[config.mk]
export PLATFORM = ihp-sg13g2
export DESIGN_NAME = disp_mux_scan_flat
export DESIGN_NICKNAME = d
export VERILOG_FILES = /design/src/rtl/disp_mux_scan_if.sv /design/src/rtl/disp_mux_scan.sv /design/src/flat_wrapper.sv
export SDC_FILE = /design/constraint.sdc
export NUM_CORES = 1
export LEC_CHECK = 0
export BUFFER_PORTS_ARGS = -buffer_cell sg13g2_buf_2
export CELL_PAD_IN_SITES_DETAIL_PLACEMENT = 1
export CELL_PAD_IN_SITES_GLOBAL_PLACEMENT = 1
export CORE_MARGIN = 24
export CORE_UTILIZATION = 45
export CTS_CLUSTER_SIZE = 6
export DETAILED_ROUTE_END_ITERATION = 7
export PLACE_DENSITY = 0.91
export SYNTH_ARGS = -nofsm -noshare
export SYNTH_HDL_FRONTEND = slang
export SYNTH_SLANG_ARGS = --single-unit
[constraint.sdc]
create_clock -name clk -period 3.1 [get_ports clk]
set_input_delay 0.155 -clock clk [delete_from_list [all_inputs] [get_ports clk]]
set_output_delay 0.155 -clock clk [all_outputs]
set_load 0.02 [all_outputs]
[src/rtl/disp_mux_scan_if.sv]
// Control-side bundle for disp_mux_scan: source/edit inputs on one side,
// rendered digits and the scanned digit bus on the other.
interface disp_mux_scan_if #(
    parameter int DIGITS  = 4,
    parameter int SOURCES = 3,
    parameter int CODE_W  = 5
);
    localparam int SEL_W = (SOURCES > 1) ? $clog2(SOURCES) : 1;
    localparam int POS_W = (DIGITS > 1) ? $clog2(DIGITS) : 1;

    logic [SOURCES*DIGITS*CODE_W-1:0] src_data;
    logic [SEL_W-1:0]                 src_sel;
    logic                             sel_load;
    logic                             edit_en;
    logic [POS_W-1:0]                 edit_pos;
    logic [CODE_W-1:0]                edit_value;

    logic [DIGITS*CODE_W-1:0]         digit_out;
    logic [DIGITS-1:0]                digit_en;
    logic [CODE_W-1:0]                scan_code;
    logic [DIGITS-1:0]                scan_sel;
    logic                             frame_tick;

    modport master (
        output src_data, src_sel, sel_load, edit_en, edit_pos, edit_value,
        input  digit_out, digit_en, scan_code, scan_sel, frame_tick
    );

    modport slave (
        input  src_data, src_sel, sel_load, edit_en, edit_pos, edit_value,
        output digit_out, digit_en, scan_code, scan_sel, frame_tick
    );
endinterface

[src/rtl/disp_mux_scan.sv]
// Display multiplexer: source select, in-place digit edit with blink,
// leading-zero blanking, and a time-multiplexed scanned digit bus.
module disp_mux_scan #(
    parameter int                 DIGITS     = 4,
    parameter int                 SOURCES    = 3,
    parameter int                 CODE_W     = 5,
    parameter logic [CODE_W-1:0]  BLANK_CODE = 5'h10,
    parameter int                 BLINK_DIV  = 10000,
    parameter int                 SCAN_DIV   = 1000,
    parameter int                 LZB        = 1
) (
    input  logic              clk,
    input  logic              rst,
    disp_mux_scan_if.slave    bus
);
    localparam int SEL_W   = (SOURCES > 1) ? $clog2(SOURCES) : 1;
    localparam int POS_W   = (DIGITS > 1) ? $clog2(DIGITS) : 1;
    localparam int BLINK_W = $clog2(BLINK_DIV);
    localparam int SCAN_W  = (SCAN_DIV > 1) ? $clog2(SCAN_DIV) : 1;
    localparam logic [DIGITS-1:0] ONE_HOT0 = DIGITS'(1);

    logic [SEL_W-1:0]          act;
    logic [BLINK_W-1:0]        blink_cnt;
    logic                      phase;
    logic                      phase_nxt;
    logic                      blink_wrap;
    logic                      restart;
    logic                      edit_en_q;
    logic [POS_W-1:0]          edit_pos_q;
    logic [SCAN_W-1:0]         scan_cnt;
    logic [POS_W-1:0]          idx;
    logic                      scan_wrap;
    logic [DIGITS*CODE_W-1:0]  render_code;
    logic [DIGITS-1:0]         render_en;

    // The edited digit is rendered with the phase it will have after this
    // edge, so a restart shows it immediately and each half-period is exact.
    always_comb begin
        // NOTE: every combinational output gets a default first, so no path
        // through the block leaves a value held and no latch is inferred.
        restart    = 1'b0;
        blink_wrap = 1'b0;
        phase_nxt  = phase;
        restart    = bus.edit_en && (!edit_en_q || (bus.edit_pos != edit_pos_q));
        blink_wrap = (blink_cnt == BLINK_W'(BLINK_DIV - 1));
        if (restart) begin
            phase_nxt = 1'b1;
        end else if (blink_wrap) begin
            phase_nxt = ~phase;
        end
    end

    // Render walks from the top digit down so blanking stops at the first
    // nonzero code; digit 0 is never blanked.
    always_comb begin
        logic [CODE_W-1:0] code;
        logic              edit_active;
        logic              blanking;
        code        = '0;
        render_code = '0;
        render_en   = '1;
        edit_active = bus.edit_en && (int'(bus.edit_pos) < DIGITS);
        blanking    = (LZB != 0);
        for (int d = DIGITS - 1; d >= 0; d--) begin
            code = bus.src_data[(int'(act) * DIGITS + d) * CODE_W +: CODE_W];
            if (edit_active) begin
                if (d > int'(bus.edit_pos)) begin
                    code = BLANK_CODE;
                end else if (d == int'(bus.edit_pos)) begin
                    code         = bus.edit_value;
                    render_en[d] = phase_nxt;
                end
            end else if (blanking && (d != 0) && (code == '0)) begin
                code = BLANK_CODE;
            end else begin
                blanking = 1'b0;
            end
            render_code[d * CODE_W +: CODE_W] = code;
        end
    end

    assign scan_wrap = (scan_cnt == SCAN_W'(SCAN_DIV - 1));

    always_ff @(posedge clk) begin
        if (rst) begin
            act            <= '0;
            blink_cnt      <= '0;
            phase          <= 1'b1;
            edit_en_q      <= 1'b0;
            edit_pos_q     <= '0;
            scan_cnt       <= '0;
            idx            <= '0;
            bus.digit_out  <= {DIGITS{BLANK_CODE}};
            bus.digit_en   <= '1;
            bus.scan_code  <= BLANK_CODE;
            bus.scan_sel   <= '0;
            bus.frame_tick <= 1'b0;
        end else begin
            // NOTE: state uses non-blocking assignments so every register
            // samples pre-edge values regardless of statement order.
            if (bus.sel_load && (int'(bus.src_sel) < SOURCES)) begin
                act <= bus.src_sel;
            end
            blink_cnt  <= (restart || blink_wrap) ? '0 : blink_cnt + 1'b1;
            phase      <= phase_nxt;
            edit_en_q  <= bus.edit_en;
            edit_pos_q <= bus.edit_pos;

            bus.digit_out <= render_code;
            bus.digit_en  <= render_en;

            scan_cnt <= scan_wrap ? '0 : scan_cnt + 1'b1;
            if (scan_wrap) begin
                idx <= (idx == POS_W'(DIGITS - 1)) ? '0 : idx + 1'b1;
            end
            bus.scan_code  <= bus.digit_out[int'(idx) * CODE_W +: CODE_W];
            bus.scan_sel   <= (ONE_HOT0 << idx) & {DIGITS{bus.digit_en[idx]}};
            bus.frame_tick <= scan_wrap && (idx == POS_W'(DIGITS - 1));
        end
    end
endmodule

[src/flat_wrapper.sv]
// flat-port wrapper written by rule: the top's interface ports become plain ports
module disp_mux_scan_flat 
#(
    parameter int                 DIGITS     = 4,
    parameter int                 SOURCES    = 3,
    parameter int                 CODE_W     = 5,
    parameter logic [CODE_W-1:0]  BLANK_CODE = 5'h10,
    parameter int                 BLINK_DIV  = 10000,
    parameter int                 SCAN_DIV   = 1000,
    parameter int                 LZB        = 1
)
  (clk, rst, bus_src_data, bus_src_sel, bus_sel_load, bus_edit_en, bus_edit_pos, bus_edit_value, bus_digit_out, bus_digit_en, bus_scan_code, bus_scan_sel, bus_frame_tick);
  disp_mux_scan_if #(.DIGITS(DIGITS), .SOURCES(SOURCES), .CODE_W(CODE_W)) bus_i ();
  input  logic clk;
  input  logic rst;
  input wire logic [$bits(bus_i.src_data)-1:0] bus_src_data;
  input wire logic [$bits(bus_i.src_sel)-1:0] bus_src_sel;
  input wire logic [$bits(bus_i.sel_load)-1:0] bus_sel_load;
  input wire logic [$bits(bus_i.edit_en)-1:0] bus_edit_en;
  input wire logic [$bits(bus_i.edit_pos)-1:0] bus_edit_pos;
  input wire logic [$bits(bus_i.edit_value)-1:0] bus_edit_value;
  output wire logic [$bits(bus_i.digit_out)-1:0] bus_digit_out;
  output wire logic [$bits(bus_i.digit_en)-1:0] bus_digit_en;
  output wire logic [$bits(bus_i.scan_code)-1:0] bus_scan_code;
  output wire logic [$bits(bus_i.scan_sel)-1:0] bus_scan_sel;
  output wire logic [$bits(bus_i.frame_tick)-1:0] bus_frame_tick;
  assign bus_i.src_data = bus_src_data;
  assign bus_i.src_sel = bus_src_sel;
  assign bus_i.sel_load = bus_sel_load;
  assign bus_i.edit_en = bus_edit_en;
  assign bus_i.edit_pos = bus_edit_pos;
  assign bus_i.edit_value = bus_edit_value;
  assign bus_digit_out = bus_i.digit_out;
  assign bus_digit_en = bus_i.digit_en;
  assign bus_scan_code = bus_i.scan_code;
  assign bus_scan_sel = bus_i.scan_sel;
  assign bus_frame_tick = bus_i.frame_tick;
  disp_mux_scan #(.DIGITS(DIGITS), .SOURCES(SOURCES), .CODE_W(CODE_W), .BLANK_CODE(BLANK_CODE), .BLINK_DIV(BLINK_DIV), .SCAN_DIV(SCAN_DIV), .LZB(LZB)) u_core (.clk(clk), .rst(rst), .bus(bus_i));
endmodule
==> results of run 1 <==
-- registers in the layout, summed over array words and instances (netlist names), 2 cells and up --
signal / cells
u_core.scan_cnt: 10
u_core.idx: 2
u_core.act: 2
u_core.blink_cnt: 14
u_core.bus.digit_out: 20
u_core.edit_pos_q: 2
u_core.bus.scan_code: 5
u_core.bus.digit_en: 4
u_core.bus.scan_sel: 4
-- power groups by stage --
stage	registers (mW)	logic, mW	clock network [mW]
5_1_grt	1.19	0.196	0.702
6_report	1.18	0.178	0.649
2_1_floorplan	1.21	0.0885	0
3_5_place_dp	1.20	0.175	0
4_1_cts	1.18	0.177	0.658
3_3_place_gp	1.20	0.169	0
-- final timing paths --
kind / from / to / slack (ns) / cells after the start
worst max-delay path: u_core.act[0] / u_core.bus.digit_out[9] / 1.47 / 7
worst min-delay path: bus_edit_en / u_core.bus.digit_en[2] / 0.03 / 2
worst min register to register: u_core.bus.digit_en[3] / u_core.bus.scan_sel[3] / 0.29 / 2
worst max register to register: u_core.act[0] / u_core.bus.digit_out[9] / 1.47 / 7
-- worst max-delay path: cells and delay by family, from the launching register on --
family / cells / cell delay, ns
buf+inv: 2 / 0.45
simple gates: 3 / 0.45
flops: 1 / 0.24
mux: 1 / 0.20
compound gates: 1 / 0.16
-- layer usage --
metal   track usage [%]  routed length [um]  share of wire [%]  up-vias
Metal1                -                   -                  -     1557
Metal2             18.9                8000                 55     1266
Metal3             11.8                6430                 44       32
Metal4                0                 179                1.2        0
Metal5                0                   0                  0        -
-- cell families after synthesis --
| logic type | Yosys count | synth area share (%) |
|---|---|---|
| flip-flops | 66 | 53.3 |
| XOR/XNOR | 26 | 6.22 |
| AND/OR/NAND/NOR | 147 | 20.6 |
| multiplexers | 25 | 9.12 |
| AO/OA/AOI/OAI | 43 | 7.44 |
| other | 1 | 0.120 |
| buffers and inverters | 28 | 3.17 |
-- layout make-up --
type	instances	share of cell area [%]
Multi-Input combinational cell	241	32.8
Tie cell	66	5.97
Timing Repair Buffer	130	14.4
Sequential cell	66	40.3
Clock buffer	17	4.89
Inverter	9	0.634
Clock inverter	14	0.950
-- layout by cell type (no fill, tap or decap), types with 6 or more instances in the layout --
cell type and n:
a221oi_1 6, tiehi 66, xor2_1 13, inv_1 22, buf_8 16, nand2_1 23, nand3_1 18, a21oi_1 8
a22oi_1 14, o21ai_1 14, nor3_1 12, nand4_1 7, buf_2 106, buf_1 22, xnor2_1 13, nor2b_1 18
dfrbpq_1 66, mux2_1 20, nor2_1 49
==> flow_metrics.env, run 1 <==
export IMPL_status="complete, but fails checks"
export IMPL_violations="max-fanout violations"
export IMPL_grt_pass1_wl_um=21700
export IMPL_tightestPinTransition_ns=0.361
export IMPL_cpMostUsedCell="buf_1"
export IMPL_multi_input_area_um2=2630
export IMPL_synthToLayoutAreaGrowth_pct=32.2
export IMPL_core_um2=13100
export IMPL_track_usage_pct=7.46
export IMPL_yosys_area_top_type="dfrbpq_1"
export IMPL_startpoint_type="register"
export IMPL_cts_hold_buf=2
export IMPL_layout_cells_non_filler=543
export IMPL_antenna_found_initial=0
export IMPL_dr_pass1_iters=4
export IMPL_port_buffer_count=106
export IMPL_clk_pin_slew_ns=0.03
export IMPL_arrival_ns=1.84
export IMPL_cellPowerDensity_nw_per_um2=251
export IMPL_fin_crit_sh_pct=52.5
export IMPL_cp_slowest_stage_delay_ns=0.24
export IMPL_diodes=0
export IMPL_drt_iter0_drc=130
export IMPL_core_rowCount=30
export IMPL_numCtsBuffers=17
export IMPL_root_buffer="buf_4"
export IMPL_globalplace_congestion=0.641
export IMPL_clk_latency_ns=0.33
export IMPL_drive_gt1_share_pct=23.2
export IMPL_synth_most_common_cell="dfrbpq_1"
export IMPL_finalSetupViolations=0
export IMPL_yosysTopAreaCellShare_pct=53.3
export IMPL_ys_ff_latch=66
export IMPL_die_area_um2=26900
export IMPL_p_total_mw=2.01
export IMPL_drc=0
export IMPL_clock_sinks=66
export IMPL_antenna_left=0
export IMPL_relSlewSlack_pct=85.6
export IMPL_crit_slowest_cell="dfrbpq_1"
export IMPL_cts_resized=0
export IMPL_dp_slack_ns=1.51
export IMPL_fin_worst_hold_slack_ns=0.0329
export IMPL_grt_overflow_total=0
export IMPL_regArea_um2=3230
export IMPL_grt_max_degree=17
export IMPL_nWellTaps=0
export IMPL_switchingPower_uw=354
export IMPL_die_y_um=164
export IMPL_combPwrFrac_pct=8.9
export IMPL_cp_max_fo=8
export IMPL_cts_setup_buffers=0
export IMPL_sw_frac_of_total_pct=17.6
export IMPL_p_int_mw=1.66
export IMPL_cp_required_ns=3.31
export IMPL_fill_cells=874
export IMPL_vias_per_cell=5.26
export IMPL_clock_skew_ns=0.00481
export IMPL_start_util_pct=46.2
export IMPL_postLayoutCoreUtil_pct=61.1
export IMPL_drv_fanout=1
export IMPL_worst_slack_ns=1.47
export IMPL_dp_cells=510
export IMPL_slew_violations=0
export IMPL_synth_ff_type="dfrbpq_1"
export IMPL_clock_power_share_pct=32.3
export IMPL_path_class="reg2reg"
export IMPL_stdcell_area_um2=8020
export IMPL_critical_path_cell_chain="buf_1 -> buf_1 -> mux2_1 -> a22oi_1 -> nand4_1 -> nor4_1 -> or3_1"
export IMPL_drt_total_wl_um=14600
export IMPL_cts_buffer_depth=2
export IMPL_rsz0062_at_grt="false"
export IMPL_synth_area_per_cell_um2=18.1
export IMPL_synthCells=336
export IMPL_yosysWarnings=1
export IMPL_tns_ns=0
export IMPL_maxCapViolCount=0
export IMPL_hold_violations=0
export IMPL_final_nets=604
export IMPL_post_dp_cell_area_um2=7520
export IMPL_die_w_um=164
export IMPL_yosys_top_cells_count="dfrbpq_1, nor2_1, nand2_1"
export IMPL_ios=107
export IMPL_vdd_drop_max_mv=4.22
export IMPL_synth_area_leaders="dfrbpq_1, mux2_1, nor2_1, mux4_1, xnor2_1"
export IMPL_fin_crit_ns=1.63
export IMPL_fmax_mhz=614
export IMPL_hold_path_class="in2reg"
export IMPL_cts_tree="done"
export IMPL_p_seq_share_pct=58.9
export IMPL_place_detailed_hpwl_um=12000
export IMPL_p_leak_nw=302
export IMPL_vias=2855
export IMPL_seq_area_frac_synth_pct=53.3
export IMPL_netlist_area_um2=6070
export IMPL_first_global_vias=3085
export IMPL_wl_per_cell_um=26.9
export IMPL_cts_htree_levels=4
export IMPL_ys_types=30
export IMPL_cp_end_kind="register"
Power figures use the tool's default switching activity.
==> run 2, diff against run 1 <==
Settings changed: CORE_UTILIZATION 45 to 42, PLACE_DENSITY 0.91 to 0.86.
Clock period 3.1 ns to 1.6 ns, I/O delays scaled along.
==> run 2 against run 1 <==
Against the previous run: clock power rose by 96%; highest routed layer unchanged; critical path depth decreased by 2; hold slack got worse by 0.019 ns; die area increased by 5.0%; sequential power up 95%; clock-buffer cell count is the same; largest cell class unchanged; critical endpoint is now u_core.bus.digit_out[1]; first-iteration DRC count grew 25%; wire length rose by 2.4%; the run still ends with max-fanout violations unresolved; worst setup slack got worse by 1.3 ns; sequential share of layout area down 1.2 points.
==> flow_metrics.env, run 2 (synthesis gave the netlist of run 1 again) <==
export IMPL_start_util_pct=43.1
export IMPL_port_buffer_count=106
export IMPL_hold_depth=4
export IMPL_holdPathEnd="u_core.act[0]"
export IMPL_vdd_drop_max_mv=19.1
export IMPL_cp_end_kind="register"
export IMPL_cp_max_fo=8
export IMPL_r2r_start="u_core.act[0]"
export IMPL_critical_path_cell_chain="buf_1 -> mux2_1 -> a221oi_1 -> nor3_1 -> dlygate4sd3_1"
export IMPL_cellPowerDensity_nw_per_um2=476
export IMPL_postLayoutCoreUtil_pct=58.8
export IMPL_drt_total_wl_um=15000
export IMPL_metal4_usage_pct=0
export IMPL_antenna_found_initial=0
export IMPL_layout_common_cells="buf_2, dfrbpq_1, tiehi, nor2_1"
export IMPL_reg2reg_depth=5
export IMPL_vias_per_cell=5.36
export IMPL_root_buffer="buf_4"
export IMPL_drive_gt1_share_pct=23.1
export IMPL_slew_violations=0
export IMPL_maxCapViolCount=0
export IMPL_track_usage_pct=7.25
export IMPL_cts_setup_buffers=0
export IMPL_grt_use_metal3_pct=11.8
export IMPL_clk_pin_slew_ns=0.03
export IMPL_clk_latency_ns=0.33
export IMPL_fin_worst_hold_slack_ns=0.0143
export IMPL_min_from="bus_sel_load"
export IMPL_cp_required_ns=1.81
export IMPL_tns_ns=0
export IMPL_layout_cells_non_filler=559
export IMPL_die_y_um=168
export IMPL_sw_frac_of_total_pct=17.9
export IMPL_largestRegisters="u_core.bus.digit_out x20, u_core.blink_cnt x14, u_core.scan_cnt x10"
export IMPL_relSlewSlack_pct=87.3
export IMPL_first_global_vias=3311
export IMPL_dp_cells=513
export IMPL_hold_violations=0
export IMPL_grt_overflow_total=0
export IMPL_grt_busiest_layer="Metal2"
export IMPL_grt_max_degree=17
export IMPL_cts_buffer_depth=2
export IMPL_drv_fanout=1
export IMPL_dr_pass1_iters=6
export IMPL_violations="max-fanout violations"
export IMPL_combPwrFrac_pct=9.4
export IMPL_fin_crit_ns=1.48
export IMPL_ios=107
export IMPL_core_rowCount=31
export IMPL_largest_register_ff_count=20
export IMPL_finalSetupViolations=0
export IMPL_crit_slowest_cell="dlygate4sd3_1"
export IMPL_reg2reg_slack_ns=0.12
export IMPL_fin_crit_sh_pct=92.2
export IMPL_clock_skew_ns=0.00424
export IMPL_status="complete, but fails checks"
export IMPL_cp_slowest_stage_delay_ns=0.40
export IMPL_cts_htree_levels=4
export IMPL_numCtsBuffers=17
export IMPL_synthToLayoutAreaGrowth_pct=36.3
export IMPL_tightestPinTransition_ns=0.318
export IMPL_drc=0
export IMPL_arrival_ns=1.69
export IMPL_nWellTaps=0
export IMPL_vias=2995
export IMPL_p_int_mw=3.23
export IMPL_place_detailed_hpwl_um=12200
export IMPL_clock_power_share_pct=32.2
export IMPL_switchingPower_uw=703
export IMPL_startpoint_type="register"
export IMPL_cts_tree="done"
export IMPL_diodes=0
export IMPL_largest_register="u_core.bus.digit_out"
export IMPL_p_total_mw=3.94
export IMPL_path_class="reg2reg"
export IMPL_groute_layer_metal2_usage_pct=17.9
export IMPL_die_area_um2=28300
export IMPL_p_seq_share_pct=58.4
export IMPL_grt_pass1_wl_um=22600
export IMPL_drt_iter0_drc=162
export IMPL_antenna_left=0
export IMPL_globalplace_congestion=0.610
export IMPL_final_nets=620
export IMPL_p_leak_nw=345
export IMPL_clock_sinks=66
export IMPL_layout_commonest_cell="buf_2"
export IMPL_hold_path_class="in2reg"
export IMPL_wl_per_cell_um=26.8
export IMPL_fmax_mhz=678
export IMPL_die_w_um=168
export IMPL_timing_rr_end="u_core.bus.digit_out[1]"
export IMPL_rsz0062_at_grt="false"
export IMPL_core_um2=14100
[run 2: power by group through the flow]
stage	Clock (mW)	Sequential (mW)	Combinational, mW
after floorplan	0	2.34	0.171
after global placement	0	2.32	0.332
after detailed placement	0	2.32	0.339
after CTS	1.29	2.30	0.365
after global routing	1.38	2.30	0.403
final	1.27	2.30	0.371
[run 2: final cells by class]
cell class                 count  area, um^2
inverter                       9        50.8
sequential                    66        3230
clock inverter                14        76.2
fill                         963        5800
tie                           66         479
timing repair buffer         146        1390
multi-input combinational    241        2640
clock buffer                  17         392
[run 2: worst max-delay path: cells and delay by family, from the launching register on]
kind	cells	cell delay, ns
flops	1	0.28
compound gates	1	0.16
buf+inv	2	0.64
mux	1	0.21
simple gates	1	0.07
[run 2: how the worst max path moves through the flow]
| stage | cells past startpoint | end | slack [ns] | startpoint |
|---|---|---|---|---|
| global route | 5 | u_core.bus.digit_out[1] | 0.05 | u_core.act[0] |
| detailed placement | 6 | u_core.bus.digit_out[9] | 0.17 | u_core.act[0] |
| CTS | 6 | u_core.bus.digit_out[9] | 0.14 | u_core.act[0] |
| finish | 5 | u_core.bus.digit_out[1] | 0.12 | u_core.act[0] |
| floorplan | 6 | u_core.bus.digit_en[3] | 0.40 | u_core.blink_cnt[0] |
| global placement | 6 | u_core.bus.digit_out[9] | 0.25 | u_core.act[0] |
[run 2: per-layer routing]
metal   vias to the layer above  part of all wire, %  routed length, um
Metal5                        -                    0                  0
Metal4                        0                 0.57                 85
Metal3                       24                   45               6790
Metal2                     1379                   54               8080
Metal1                     1592                    -                  -
[run 2: repair_timing]
item                                   4_1_cts  5_1_grt
endpoints found under the hold margin       12        0
setup endpoints to repair                    0        1
hold buffers                                15        0
gates resized for setup                      0        1
[run 2: stage by stage]
| step | area, um^2 | setup slack, ns |
|---|---|---|
| after floorplan | 6540 | 0.397 |
| after global routing | 8270 | 0.0489 |
| after CTS | 8260 | 0.141 |
| final | 8270 | 0.125 |
| after global placement | 7540 | 0.252 |
| after detailed placement | 7540 | 0.172 |
==> run 3, diff against run 2 <==
Settings changed: CORE_ASPECT_RATIO set to 1.4.
==> run 3 against run 2 <==
Against the previous run: via count grew 5.3%; clock power is essentially flat; sequential power about the same; die area grew 0.58%; the flow still finishes with violations (max-fanout violations).
==> flow_metrics.env, run 3 (synthesis gave the netlist of run 1 again) <==
export IMPL_arrival_ns=1.70
export IMPL_grt_max_degree=17
export IMPL_largest_register="u_core.bus.digit_out"
export IMPL_multi_input_area_um2=2630
export IMPL_clock_skew_ns=0.00376
export IMPL_drt_total_wl_um=16700
export IMPL_wl_metal3_um=6300
export IMPL_numCtsBuffers=17
export IMPL_start_util_pct=44.0
export IMPL_place_detailed_hpwl_um=13100
export IMPL_fin_crit_ns=1.49
export IMPL_cts_htree_levels=4
export IMPL_startpoint_type="register"
export IMPL_wl_per_cell_um=29.8
export IMPL_root_buffer="buf_4"
export IMPL_track_usage_pct=8.16
export IMPL_cts_setup_buffers=0
export IMPL_hold_depth=3
export IMPL_cellPowerDensity_nw_per_um2=478
export IMPL_tns_ns=0
export IMPL_core_um2=13800
export IMPL_maxCapViolCount=0
export IMPL_die_w_um=150
export IMPL_fill_cells=937
export IMPL_grt_pass1_wl_um=24800
export IMPL_cts_buffer_depth=2
export IMPL_regArea_um2=3230
export IMPL_largest_register_ff_count=20
export IMPL_reg2reg_depth=6
export IMPL_relSlewSlack_pct=85.6
export IMPL_cts_tree="done"
export IMPL_fmax_mhz=671
export IMPL_drc=0
export IMPL_grt_overflow_total=0
export IMPL_status="complete, but fails checks"
export IMPL_drv_fanout=1
export IMPL_dp_cells=515
export IMPL_p_leak_nw=332
export IMPL_drt_metal2_wl_um=9380
export IMPL_cp_max_fo=8
export IMPL_core_rowCount=36
export IMPL_clock_sinks=66
export IMPL_fin_crit_sh_pct=93.2
export IMPL_drive_gt1_share_pct=22.9
export IMPL_antenna_found_initial=0
export IMPL_hold_violations=0
export IMPL_port_buffer_count=106
export IMPL_vias=3155
export IMPL_cp_end_kind="register"
export IMPL_hold_path_class="in2reg"
export IMPL_globalplace_congestion=0.603
export IMPL_layout_cells_non_filler=560
export IMPL_layout_common_cells="buf_2, dfrbpq_1, tiehi, nor2_1, buf_1"
export IMPL_dr_pass1_iters=4
export IMPL_vias_per_cell=5.63
export IMPL_antenna_left=0
export IMPL_path_class="reg2reg"
export IMPL_finalSetupViolations=0
export IMPL_synthToLayoutAreaGrowth_pct=36.1
export IMPL_clk_pin_slew_ns=0.03
export IMPL_die_y_um=190
export IMPL_slew_violations=0
export IMPL_violations="max-fanout violations"
export IMPL_cp_required_ns=1.81
export IMPL_vdd_drop_max_mv=4.72
export IMPL_first_global_vias=3233
export IMPL_die_area_um2=28400
export IMPL_rsz0062_at_grt="false"
export IMPL_clk_latency_ns=0.33
export IMPL_diodes=0
export IMPL_layout_commonest_cell="buf_2"
export IMPL_ios=107
export IMPL_final_nets=621
export IMPL_drt_iter0_drc=176
export IMPL_metal4_length_um=993
export IMPL_tightestPinTransition_ns=0.362
export IMPL_largestRegisters="u_core.bus.digit_out x20, u_core.blink_cnt x14, u_core.scan_cnt x10"
export IMPL_nWellTaps=0
run 3: cell types whose count changed in the layout (fill, tap and decap cells not counted):
cell / previous run / this run
buf_1: 23 / 25
dlygate4sd3_1: 15 / 14
nor4_1: 3 / 4
nor4_2: 2 / 1
run 3: through the flow:
step | power, mW | setup slack, ns | instance area (um^2) | hold slack, ns | utilization, %
2_1_floorplan | 2.51 | 0.397 | 6540 | 0.204 | -
3_3_place_gp | 2.65 | 0.306 | 7560 | 0.260 | 54.8
3_5_place_dp | 2.66 | 0.221 | 7560 | 0.282 | 54.8
4_1_cts | 3.95 | 0.0773 | 8250 | 0.0200 | 59.9
5_1_grt | 4.08 | 0.0369 | 8250 | 0.0439 | 59.9
6_report | 3.94 | 0.109 | 8250 | 0.0544 | 59.9
run 3: power breakdown:
part | internal [mW] | switching [mW]
clock | 0.779 | 0.488
combinational | 0.183 | 0.197
sequential | 2.27 | 0.0245
run 3: worst max-delay path, stage by stage (launching register included):
cell and delay [ns]:
dfrbpq_1 0.25, buf_2 0.18, buf_1 0.15, mux2_1 0.19, a221oi_1 0.15, nor3_1 0.06
dlygate4sd3_1 0.39
run 3: final timing paths:
| kind | startpoint | endpoint | slack [ns] |
|---|---|---|---|
| worst max-delay path | u_core.act[0] | u_core.bus.digit_out[2] | 0.11 |
| worst min-delay path | bus_edit_en | u_core.bus.digit_en[1] | 0.05 |
| worst max register to register | u_core.act[0] | u_core.bus.digit_out[2] | 0.11 |
| worst min register to register | u_core.bus.digit_en[2] | u_core.bus.scan_sel[2] | 0.28 |
run 3: cell type report:
cell class	instances	share of cell area, %
clock inverters	14	0.923
multi-input cells	241	31.9
tie cells	66	5.80
flip-flops and latches	66	39.2
repair buffers	147	16.8
inverters	9	0.616
clock buffers	17	4.75
run 3: per-layer routing:
metal,track usage (%),vias up,share of wire [%]
Metal1,-,1591,-
Metal4,0.333,0,6.0
Metal2,22.9,1440,56
Metal5,0,-,0
Metal3,10.7,124,38
run 3: what timing repair did:
action | in CTS | in global routing
hold endpoints to repair | 10 | 0
resized for setup | 0 | 1
hold buffers | 14 | 0
setup endpoints to repair | 0 | 1
